==> src/rtl/int_div_unit.sv <==
// Iterative restoring integer divider for RISC-V DIV/DIVU/REM/REMU.
// Retires BPC quotient bits per cycle; zero divisor, signed overflow and repeated operands complete in one cycle.
module int_div_unit #(
    parameter int XLEN      = 32,
    parameter int BPC       = 4,
    parameter int CACHE_ENA = 1
) (
    input  logic            clk,
    input  logic            reset_n,
    input  logic            flush,
    input  logic            load,
    input  logic [1:0]      op,
    input  logic [XLEN-1:0] a,
    input  logic [XLEN-1:0] b,
    output logic [XLEN-1:0] y,
    output logic            busy,
    output logic            ready
);
    localparam int ITER = XLEN / BPC;
    localparam int CW   = (ITER > 1) ? $clog2(ITER) : 1;

    typedef enum logic [1:0] {IDLE = 2'd0, CALC = 2'd1, FIX = 2'd2, DONE = 2'd3} state_t;

    state_t          state_r, state_nxt_s;
    logic [CW-1:0]   cnt_r;
    logic [XLEN-1:0] rem_r, quo_r, dvs_r, y_r;
    logic [XLEN-1:0] a_r, b_r;
    logic [1:0]      op_r;
    logic            neg_q_r, neg_r_r;
    logic            c_vld_r, c_op0_r;
    logic [XLEN-1:0] c_a_r, c_b_r, c_q_r, c_r_r;

    logic            sgn_s, div0_s, ovf_s, hit_s, fast_s, start_s, cache_on_s;
    logic [XLEN-1:0] a_mag_s, b_mag_s, fast_q_s, fast_r_s;
    logic [XLEN-1:0] step_rem_s, step_quo_s, fix_q_s, fix_r_s;

    assign cache_on_s = (CACHE_ENA != 0);
    assign sgn_s      = ~op[0];
    assign div0_s     = (b == {XLEN{1'b0}});
    assign ovf_s      = sgn_s && (a == {1'b1, {(XLEN-1){1'b0}}}) && (b == {XLEN{1'b1}});
    assign hit_s      = cache_on_s && c_vld_r && (a == c_a_r) && (b == c_b_r) && (op[0] == c_op0_r);
    assign fast_s     = div0_s || ovf_s || hit_s;
    assign start_s    = load && !flush && ((state_r == IDLE) || (state_r == DONE));
    assign a_mag_s    = (sgn_s && a[XLEN-1]) ? ({XLEN{1'b0}} - a) : a;
    assign b_mag_s    = (sgn_s && b[XLEN-1]) ? ({XLEN{1'b0}} - b) : b;
    assign fix_q_s    = neg_q_r ? ({XLEN{1'b0}} - quo_r) : quo_r;
    assign fix_r_s    = neg_r_r ? ({XLEN{1'b0}} - rem_r) : rem_r;

    // Single-cycle results for the special operand cases
    always_comb begin
        fast_q_s = c_q_r;
        fast_r_s = c_r_r;
        if (div0_s) begin
            fast_q_s = {XLEN{1'b1}};
            fast_r_s = a;
        end else if (ovf_s) begin
            fast_q_s = a;
            fast_r_s = {XLEN{1'b0}};
        end else begin
            fast_q_s = c_q_r;
            fast_r_s = c_r_r;
        end
    end

    // BPC unrolled restoring steps; quo_r shifts the dividend out as quotient bits enter
    always_comb begin
        logic [XLEN:0]   r_v;
        logic [XLEN-1:0] q_v;
        r_v = {1'b0, rem_r};
        q_v = quo_r;
        for (int i = 0; i < BPC; i++) begin
            r_v = {r_v[XLEN-1:0], q_v[XLEN-1]};
            q_v = {q_v[XLEN-2:0], 1'b0};
            if (r_v >= {1'b0, dvs_r}) begin
                r_v    = r_v - {1'b0, dvs_r};
                q_v[0] = 1'b1;
            end else begin
                r_v = r_v;
            end
        end
        step_rem_s = r_v[XLEN-1:0];
        step_quo_s = q_v;
    end

    // State register
    always_ff @(posedge clk or negedge reset_n) begin
        if (!reset_n) state_r <= IDLE;
        else          state_r <= state_nxt_s;
    end

    // Next-state logic; flush overrides everything, including a simultaneous load
    always_comb begin
        state_nxt_s = state_r;
        if (flush) begin
            state_nxt_s = IDLE;
        end else begin
            case (state_r)
                IDLE:    state_nxt_s = load ? (fast_s ? DONE : CALC) : IDLE;
                CALC:    state_nxt_s = (cnt_r == {CW{1'b0}}) ? FIX : CALC;
                FIX:     state_nxt_s = DONE;
                DONE:    state_nxt_s = load ? (fast_s ? DONE : CALC) : IDLE;
                default: state_nxt_s = IDLE;
            endcase
        end
    end

    // Status outputs decoded from the state register
    always_comb begin
        busy  = 1'b0;
        ready = 1'b0;
        case (state_r)
            CALC:    busy  = 1'b1;
            FIX:     busy  = 1'b1;
            DONE:    ready = !flush;
            default: begin
                busy  = 1'b0;
                ready = 1'b0;
            end
        endcase
    end

    // Datapath, result and cache registers; the cache is written on the edge entering DONE
    always_ff @(posedge clk or negedge reset_n) begin
        if (!reset_n) begin
            cnt_r   <= {CW{1'b0}};
            rem_r   <= {XLEN{1'b0}};
            quo_r   <= {XLEN{1'b0}};
            dvs_r   <= {XLEN{1'b0}};
            y_r     <= {XLEN{1'b0}};
            a_r     <= {XLEN{1'b0}};
            b_r     <= {XLEN{1'b0}};
            op_r    <= 2'b00;
            neg_q_r <= 1'b0;
            neg_r_r <= 1'b0;
            c_vld_r <= 1'b0;
            c_op0_r <= 1'b0;
            c_a_r   <= {XLEN{1'b0}};
            c_b_r   <= {XLEN{1'b0}};
            c_q_r   <= {XLEN{1'b0}};
            c_r_r   <= {XLEN{1'b0}};
        end else if (start_s && fast_s) begin
            y_r <= op[1] ? fast_r_s : fast_q_s;
            if (cache_on_s) begin
                c_vld_r <= 1'b1;
                c_op0_r <= op[0];
                c_a_r   <= a;
                c_b_r   <= b;
                c_q_r   <= fast_q_s;
                c_r_r   <= fast_r_s;
            end
        end else if (start_s) begin
            quo_r   <= a_mag_s;
            dvs_r   <= b_mag_s;
            rem_r   <= {XLEN{1'b0}};
            cnt_r   <= CW'(ITER - 1);
            neg_q_r <= sgn_s & (a[XLEN-1] ^ b[XLEN-1]);
            neg_r_r <= sgn_s & a[XLEN-1];
            op_r    <= op;
            a_r     <= a;
            b_r     <= b;
        end else if ((state_r == CALC) && !flush) begin
            rem_r <= step_rem_s;
            quo_r <= step_quo_s;
            cnt_r <= cnt_r - CW'(1);
        end else if ((state_r == FIX) && !flush) begin
            y_r <= op_r[1] ? fix_r_s : fix_q_s;
            if (cache_on_s) begin
                c_vld_r <= 1'b1;
                c_op0_r <= op_r[0];
                c_a_r   <= a_r;
                c_b_r   <= b_r;
                c_q_r   <= fix_q_s;
                c_r_r   <= fix_r_s;
            end
        end
    end

    assign y = y_r;
endmodule

==> config.mk <==
export PLATFORM = ihp-sg13g2
export DESIGN_NAME = int_div_unit
export DESIGN_NICKNAME = d
export VERILOG_FILES = /design/src/rtl/int_div_unit.sv
export SDC_FILE = /design/constraint.sdc
export NUM_CORES = 1
export LEC_CHECK = 0
export BUFFER_PORTS_ARGS = -buffer_cell sg13g2_buf_2
export CORE_MARGIN = 20
export CORE_UTILIZATION = 60
export CTS_CLUSTER_SIZE = 8
export DETAILED_ROUTE_END_ITERATION = 10
export PLACE_DENSITY = 0.78
export SETUP_SLACK_MARGIN = 0.15
export SLEW_MARGIN = 0
export SYNTH_ARGS = -nofsm -noshare
export SYNTH_HDL_FRONTEND = slang
export SYNTH_SLANG_ARGS = --single-unit
==> constraint.sdc <==
create_clock -name clk -period 23.9 [get_ports clk]
set_clock_uncertainty 0.1 [all_clocks]
set_input_delay 4.78 -clock clk [delete_from_list [all_inputs] [get_ports clk]]
set_output_delay 4.78 -clock clk [all_outputs]
set_load 0.01 [all_outputs]
* Word level (Yosys, flattened, before mapping)
Cells that the tools add are included. Widths: inputs -> output; s select.
Word-level totals: flip-flop bits (word level) 331, output and inout port bits 34, input bits 70, logic and storage cells 130
Cells by class: bitwise gates (word level) 5, equal/unequal tests 10, multiplexer cells 59, reduce and logical (&&, ||, !) cells 26, add/subtract/negate cells 9, magnitude comparators 4
Operators with widths (number):
- $mux 32 | 38
- $ge 33x32->1 | 4
- $sub 1x32->32 const A | 4
- $sub 32x32->32 | 4
- $eq 32x32->1 | 2
- $eq 32x32->1 const B | 2
- $logic_not 32->1 | 1
- $mux 1 | 14
- $logic_and 1x1->1 | 12
- $mux 2 | 4
- $mux 3 | 2
- $pmux 2 s3 | 1
- $eq 2x2->1 const B | 2
- $reduce_and 2->1 | 2
- $reduce_bool 2->1 | 2
- $reduce_or 2->1 | 2
- $logic_not 3->1 | 1
- $logic_or 1x1->1 | 3
- $reduce_and 3->1 | 1
- $sub 3x1->3 const B | 1
- $and 1x1->1 | 2
- $eq 2x1->1 const B | 1
- $logic_not 2->1 | 1
- $ne 2x1->1 const B | 1
- other kinds (5) | 6

* Longest topological paths before layout
Gate-level depths: netlist (run 1).
word-level depth 10, depth in mapped cells 80, mapped depth without buffers 59

* Worst setup path before layout (run 1)
OpenSTA, ideal clock, no wires.
kind input-to-output, start input flush, end output ready, arrival 5074 ps, setup slack 13946 ps, buffers on the path 1, stages on the path 3, data required time 19020 ps, cells stage by stage buf_1 nor2b_1 and2_1
On the way: longest elaborated chain between the ends 2
RTL lines:
- start: declaration | line 10 | input logic flush,
- $logic_not 1->1 | line 114 | DONE: ready = !flush;
- $mux 1 | line 111 | case (state_r)
- end: declaration | line 17 | output logic ready
No other way between the ends.

* Worst setup path in the final report (run 1)
start register dvs_r[10], end register rem_r[6]
On the way: longest elaborated chain between the ends 10
RTL lines:
- start: declaration | line 26 | logic [XLEN-1:0] rem_r, quo_r, dvs_r, y_r;
- start signal: assignment | line 128 | dvs_r <= {XLEN{1'b0}};
- start signal: assignment | line 153 | dvs_r <= b_mag_s;
- $sub 32x32->32 or $ge 33x32->1 (tied branches) | line 75, 74
- $mux 32 | line 74 | if (r_v >= {1'b0, dvs_r}) begin
- $sub 32x32->32 or $ge 33x32->1 (tied branches) | line 75, 74
- $mux 32 | line 74
- $ge 33x32->1 or $sub 32x32->32 (tied branches) | line 74, 75
- $mux 32 | line 74
- $sub 32x32->32 or $ge 33x32->1 (tied branches) | line 75, 74
- $mux 32 * | line 74
- $mux 32 * | line 161 | end else if ((state_r == CALC) && !flush) begin
- $mux 32 * | line 151 | end else if (start_s) begin
- end signal: assignment | line 126 | rem_r <= {XLEN{1'b0}};
- end signal: assignment | line 154 | rem_r <= {XLEN{1'b0}};
- end signal: assignment | line 162 | rem_r <= step_rem_s;
- end: declaration | line 26
Every way passes the cells marked *; elsewhere a longest branch is shown, timed or not. The select of a mux whose other input is x is not followed. A chain may end at the register's enable or synchronous reset.

==> results.toml, run 1 <==
[outcome]
status = "completed"

[sta]
setup_violations = 0
setup_tns_ns = 0
worst_slew_pin_slew_ns = 0.657
hold_viol_final = 0
fmax_ghz = 0.0853
final_max_slew_viol_count = 0
drv_fanout = 0
min_period_over_period_pct = 49.1
maxSlewHeadroom_pct = 73.8
grt_setup_unrepaired = "false"
period_minus_slack_ns = 11.73

[floorplanning]
die_y_um = 344
core_mm2 = 0.0906
start_util_pct = 61.0
io_pins = 104
tap_cells = 0
row_count = 79
die_x_um = 344
die-area_mm2 = 0.118

[cells_and_area]
n_antenna_cell = 0
final_cells = 4247
drive_gt1_share_pct = 5.25
num-nets-final = 4312
area_growth_syn_to_layout_pct = 1.97

[worst_setup_path]
slowest_delay_ns = 0.50
path_class = "reg -> reg"
critPathMostFrequentCell = "o21ai_1"
cp_max_fo = 8
endpoint_kind = "flip-flop"
crit_start = "dvs_r[10]"
cp-start-kind = "flip-flop"
slowest_stage = "a221oi_1"
cp.required_ns = 23.95
arrival_ns = 11.78
worst_r2r_startpoint = "dvs_r[10]"

[logic_synthesis]
synth_flop_cell = "dfrbpq_1"
synth_comb_area_leader = "simple AND/OR/NAND/NOR gates"
synth.most_common_cell = "o21ai_1"
synth-seq-area-share_pct = 29.2
synth_cells = 4264
syn_nets = 4334
synth_area_mm2 = 0.0553
netlist.area_leader.share_pct = 29.2
yosys-top-cells-area = "dfrbpq_1 (29%), xnor2_1 (7.8%), o21ai_1 (7.3%), nand2_1 (5.7%), buf_1 (5.2%)"
synth.distinct_cells = 43
ys_warn_count = 1
yosys.area.top_type = "dfrbpq_1"
ys_top_cells_by_count = "o21ai_1 (444), nand2_1 (437), buf_1 (397), nor2_1 (342), dfrbpq_1 (330)"
synth.mux.area_fraction_pct = 3.18
synth_compound_area_share_pct = 22.0
synthXorXnorAreaFrac_pct = 10.3
yosys_register_bits = 330
synth_area_per_cell_um2 = 13.0
synth-simple-area-share_pct = 23.5

[clocking]
cts_setup_buffers = 0
clockBufferDepth = 3
clock_latency_ns = 0.29
cts.sinks = 330
hold_buffers = 0
htree_num_levels = 3
clkSlewWorstSetupHoldPaths_ns = 0.03
cts-resized-gates = 0
cts_buffers = 51
root_buffer = "buf_16"
tritoncts = "built"

[run]
cap_violations = 0

[grt]
grt-ovfl-total = 0
grt_first_pass_wirelength_um = 207000
antenna_found_initial = 0
first_global_vias = 29084
grt_max_degree = 9
grt_util_all_layers_pct = 14.8

[min_path]
min_from = "c_r_r[16]"
hp-class = "reg -> reg"

[routing]
drtIter0Drc = 2694
antenna_left = 0
vias = 31090
drc = 0
finalWirelength_um = 138000
dr.pass1.iters = 5
via_per_inst = 7.32
wl_per_cell_um = 32.5

[placement]
gp_congestion = 0.563
dpl.hpwl_um = 110000
portBuffers = 103
dp_cells = 4189
-- placed cells by master, fill, tap and decap left out, types with 90 or more instances in the layout --
master    synthesis  routed
a21o_1          112     112
a21oi_1         290     290
a221oi_1        152     152
a22oi_1         146     146
buf_1           397     391
buf_2            81     103
dfrbpq_1        330     330
inv_1           214     214
mux2_1           97      97
nand2_1         437     437
nand2b_1        107     107
nand3_1          96      96
nor2_1          342     342
nor3_1           90      90
o21ai_1         444     444
xnor2_1         296     296
xor2_1           96      96
-- path summary, 6_finish.rpt --
kind                                  end  slack, ns  cells past startpoint
worst max-delay path             rem_r[6]      12.17                     65
worst min-delay path            c_r_r[16]       0.19                      2
worst max register to register   rem_r[6]      12.17                     65
worst min register to register  c_r_r[16]       0.19                      2
max in group asynchronous        dvs_r[0]      17.72                      6
min in group asynchronous       c_r_r[19]       4.66                      1
-- flip-flops by register name, indices dropped and copies added (netlist names), 3 cells and up --
signal,flops
rem_r,32
c_a_r,32
cnt_r,3
c_q_r,32
dvs_r,32
y,32
c_b_r,32
a_r,32
b_r,31
c_r_r,32
quo_r,32
-- metal layers --
metal	routed length (µm)	GRT usage, %
Metal5	113	0
Metal2	62700	35.7
Metal3	61600	23.7
Metal4	13500	1.21
-- critical path: cells and delay by family, from the launching register on --
kind,cells,cell delay (ns)
AOI/OAI and AO/OA,29,5.25
and+or+nand+nor,24,3.44
DFF,1,0.28
xor gates and xnor gates,5,0.94
buffers and inverters,7,1.57
-- logic make-up after synthesis --
| kind of cell | Yosys count |
|---|---|
| AOI/OAI and AO/OA | 1163 |
| xor gates and xnor gates | 392 |
| buffers and inverters | 786 |
| DFF | 330 |
| muxes | 97 |
| and+or+nand+nor | 1496 |
-- cell type report --
type / count / area [µm²]
repair buffers: 494 / 3770
fillers: 4910 / 34200
clock buffers: 58 / 2630
inverters: 217 / 1190
flip-flops and latches: 330 / 16200
multi-input cells: 3148 / 32600
-- metrics by stage --
step	setup slack [ns]	hold slack, ns	instance area, µm²	utilization [%]
final	12.17	0.186	56400	62.2
after global routing	11.01	0.199	56400	62.2
after CTS	12.31	0.182	56400	62.2
after detailed placement	12.40	0.175	53800	59.3
after global placement	12.63	0.172	53800	59.3
after floorplan	13.95	0.158	55300	-
Power of run 1 is not shown: default switching activity piles up to over one toggle a cycle in this logic, so the estimate is an artifact.
==> run 2: changes to the inputs <==
- CORE_UTILIZATION: 60 -> 58
- PLACE_DENSITY: 0.78 -> 0.79
- clock period: 23.9 -> 9.7 ns (I/O delays scaled with it)
==> results.toml, run 2 (synthesized netlist as in run 1, its figures left out) <==
[sta]
setup_tns_ns = 0
timing.hold.ws_ns = 0.184
setup_violations = 0
fmax_ghz = 0.103
final_max_slew_viol_count = 0
setup_ws_ns = 0.00110
worst_slew_pin_slew_ns = 0.705
maxSlewHeadroom_pct = 71.9
hold_viol_final = 0
period_minus_slack_ns = 9.70
min_period_over_period_pct = 100
drv_fanout = 0
grt_setup_unrepaired = "true"

[placement]
pre_cts_ws_ns = -0.0966
portBuffers = 103
dpl.hpwl_um = 112000
dp_cells = 4332
gp_congestion = 0.561

[routing]
drc = 0
finalWirelength_um = 145000
via_per_inst = 7.20
vias = 32764
wl_per_cell_um = 31.8
drtIter0Drc = 2965
dr.pass1.iters = 7
antenna_left = 0

[clocking]
root_buffer = "buf_16"
clock_latency_ns = 0.29
clockBufferDepth = 3
htree_num_levels = 3
tritoncts = "built"
hold_buffers = 0
cts_buffers = 51
clkSlewWorstSetupHoldPaths_ns = 0.03
cts.sinks = 330

[floorplanning]
io_pins = 104
tap_cells = 0
core_mm2 = 0.0932
die-area_mm2 = 0.122
die_y_um = 349
start_util_pct = 59.3
die_x_um = 349
row_count = 80

[worst_setup_path]
cp_max_fo = 8
critPathMostFrequentCell = "buf_1"
arrival_ns = 9.76
slowest_delay_ns = 0.26
reg2reg_slack_ns = 0.001
r2r_cells = 88
endpoint_kind = "flip-flop"
slowest_stage = "or4_1"
cp-start-kind = "flip-flop"
worst_r2r_startpoint = "dvs_r[25]"
r2r_end = "rem_r[13]"
crit_start = "dvs_r[25]"
cp.required_ns = 9.76
path_class = "reg -> reg"

[cells_and_area]
n_antenna_cell = 0
fillers = 4935
num-nets-final = 4615
drive_gt1_share_pct = 8.59
final_cells = 4550
layout_commonest_cell = "buf_1"
final_cell_mix = "buf_1 (613), o21ai_1 (444), nand2_1 (414)"
area_growth_syn_to_layout_pct = 7.59

[outcome]
status = "completed"

[min_path]
min_from = "c_r_r[18]"
holdPathEnd = "c_r_r[18]"
hp-class = "reg -> reg"
hold_depth = 2

[grt]
grt_first_pass_wirelength_um = 213000
grt_util_all_layers_pct = 14.7
grt_max_degree = 9
first_global_vias = 30024
grt-ovfl-total = 0
antenna_found_initial = 0

[run]
cap_violations = 0
-- run 2: worst max path at each step --
stage | endpoint | slack, ns
4_1_cts | rem_r[30] | 0.15
2_1_floorplan | rem_r[1] | 1.40
3_3_place_gp | rem_r[7] | 0.14
3_5_place_dp | rem_r[19] | -0.1
6_report | rem_r[13] | 0.001
5_1_grt | rem_r[13] | -0.52
-- run 2: critical path, delay by kind of cell, from the launching register on --
| family | cells | cell delay (ns) |
|---|---|---|
| AO/OA/AOI/OAI | 27 | 3.56 |
| XOR/XNOR | 5 | 0.66 |
| buffers and inverters | 43 | 3.29 |
| flip-flops | 1 | 0.22 |
| AND/OR/NAND/NOR | 13 | 1.73 |
-- run 2: what timing repair did --
| action | CTS | global route |
|---|---|---|
| setup buffers | 12 | 148 |
| pin swaps | 14 | 137 |
| endpoints found under the setup margin | 33 | 33 |
| gates resized for setup | 2 | 127 |
-- run 2: per-layer routing --
metal | track usage [%] | vias to the layer above | wire length [µm] | share of wire, %
Metal4 | 1.33 | 57 | 15500 | 11
Metal2 | 35.3 | 15341 | 65500 | 45
Metal1 | - | 15284 | - | -
Metal3 | 23.4 | 2082 | 63200 | 44
Metal5 | 0.0559 | - | 373 | 0.26
-- run 2: area by class of cell --
cell class	instances	area, µm²	share of cell area [%]
multi-input combinational	3148	33000	55.5
sequential	330	16200	27.2
timing repair buffer	797	6480	10.9
clock buffer	58	2630	4.42
inverter	217	1190	2.01
-- run 2: metrics by stage --
stage	instance area (µm²)	utilization, %
2_1_floorplan	55300	-
3_3_place_gp	55000	59.0
3_5_place_dp	55000	59.0
4_1_cts	57700	62.0
5_1_grt	59500	63.8
6_report	59500	63.8
Power of run 2 is left out for the same reason.
==> run 3: changes to the inputs <==
- CORE_UTILIZATION: 58 -> 60
- PLACE_DENSITY: 0.79 -> 0.78
- clock period: 9.7 -> 9.8 ns (I/O delays scaled with it)
==> results.toml, run 3 (synthesized netlist as in run 1, its figures left out) <==
[floorplanning]
die_y_um = 344
die-area_mm2 = 0.118
row_count = 79
tap_cells = 0
die_x_um = 344
start_util_pct = 61.0
core_mm2 = 0.0906
io_pins = 104

[worst_setup_path]
r2r_cells = 93
slowest_delay_ns = 0.28
crit_buf_inv = 57
endpoint_kind = "flip-flop"
critPathMostFrequentCell = "buf_1"
slowest_stage = "or4_1"
cp-start-kind = "flip-flop"
cp_max_fo = 8
cp.depth = 93
reg2reg_slack_ns = -0.28
crit_family = "buffers and inverters"
r2r_end = "rem_r[6]"
path_class = "reg -> reg"
worst_r2r_startpoint = "rem_r[29]"
arrival_ns = 10.14
cp.required_ns = 9.86

[grt]
grt_util_all_layers_pct = 15.1
grt_first_pass_wirelength_um = 211000
grt-ovfl-total = 0
first_global_vias = 29507
antenna_found_initial = 0
grt_max_degree = 9

[cells_and_area]
fillers = 4635
n_antenna_cell = 0
post-route-util_pct = 66.1
layout_commonest_cell = "buf_1"
final_cell_mix = "buf_1 (672), o21ai_1 (444), nand2_1 (431)"
area_growth_syn_to_layout_pct = 8.27
final_cells = 4614
num-nets-final = 4679
drive_gt1_share_pct = 8.71

[clocking]
clockBufferDepth = 3
cts.sinks = 330
htree_num_levels = 3
clock_latency_ns = 0.29
clkSlewWorstSetupHoldPaths_ns = 0.03
cts_buffers = 51
tritoncts = "built"
root_buffer = "buf_16"

[routing]
drc = 0
wl_per_cell_um = 31.8
via_per_inst = 7.14
finalWirelength_um = 147000
vias = 32925
dr.pass1.iters = 5
antenna_left = 0
drtIter0Drc = 3001

[min_path]
hp-class = "reg -> reg"
hold_depth = 1
holdPathEnd = "cnt_r[2]"
min_from = "cnt_r[2]"

[sta]
setup_tns_ns = -0.557
hold_viol_final = 0
period_minus_slack_ns = 10.08
worst_slew_pin_slew_ns = 0.634
setup_ws_ns = -0.280
maxSlewHeadroom_pct = 74.7
setup_violations = 3
grt_setup_unrepaired = "true"
fmax_ghz = 0.0992
final_max_slew_viol_count = 0
drv_fanout = 0
min_period_over_period_pct = 103

[placement]
portBuffers = 103
dp_cells = 4301
gp_congestion = 0.558
dpl.hpwl_um = 112000

[outcome]
violations = "negative setup slack"
status = "complete, but fails checks"

[run]
cap_violations = 0
[run 3: changes by cell type in the layout (fill, tap and decap cells not counted), moves of 5 or more]
cell / before / now
buf_1: 613 / 672
nand2_1: 414 / 431
nand2_2: 29 / 12
dfrbpq_1: 321 / 307
dfrbpq_2: 9 / 23
nand2b_1: 104 / 99
nand2b_2: 5 / 10
[run 3: layout make-up]
cell class                      instances  area (µm²)  area share, %
Inverter                              217        1200           2.00
Multi-Input combinational cell       3148       33000           55.1
Sequential cell                       330       16200           27.1
Timing Repair Buffer                  861        6860           11.5
Clock buffer                           58        2630           4.39
[run 3: worst max path at each step]
stage | to | start
3_3_place_gp | rem_r[30] | dvs_r[8]
2_1_floorplan | rem_r[1] | dvs_r[25]
3_5_place_dp | rem_r[30] | dvs_r[8]
4_1_cts | rem_r[30] | dvs_r[25]
5_1_grt | rem_r[11] | dvs_r[26]
6_report | rem_r[6] | rem_r[29]
[run 3: stage by stage]
step / setup slack (ns) / area [µm²] / hold WS, ns
after floorplan: 1.50 / 55300 / 0.158
after global placement: 0.206 / 54700 / 0.172
after detailed placement: -0.0736 / 54700 / 0.176
after CTS: 0.157 / 57600 / 0.185
after global routing: -0.600 / 59900 / 0.199
final: -0.280 / 59900 / 0.187
[run 3: what timing repair did]
action,CTS,global route
hold endpoints to repair,0,0
hold buffers,0,0
resized for setup,7,145
setup buffers,33,222
endpoints found under the setup margin,33,33
pin swaps,8,132
[run 3: metal layers]
metal	wire length (µm)	GRT usage, %	share of wire (%)	vias to the layer above
Metal3	63500	24.1	43	2257
Metal2	66000	36.7	45	15177
Metal1	-	-	-	15436
Metal4	16800	1.10	11	55
Metal5	442	0	0.30	-
Power of run 3 is left out for the same reason.
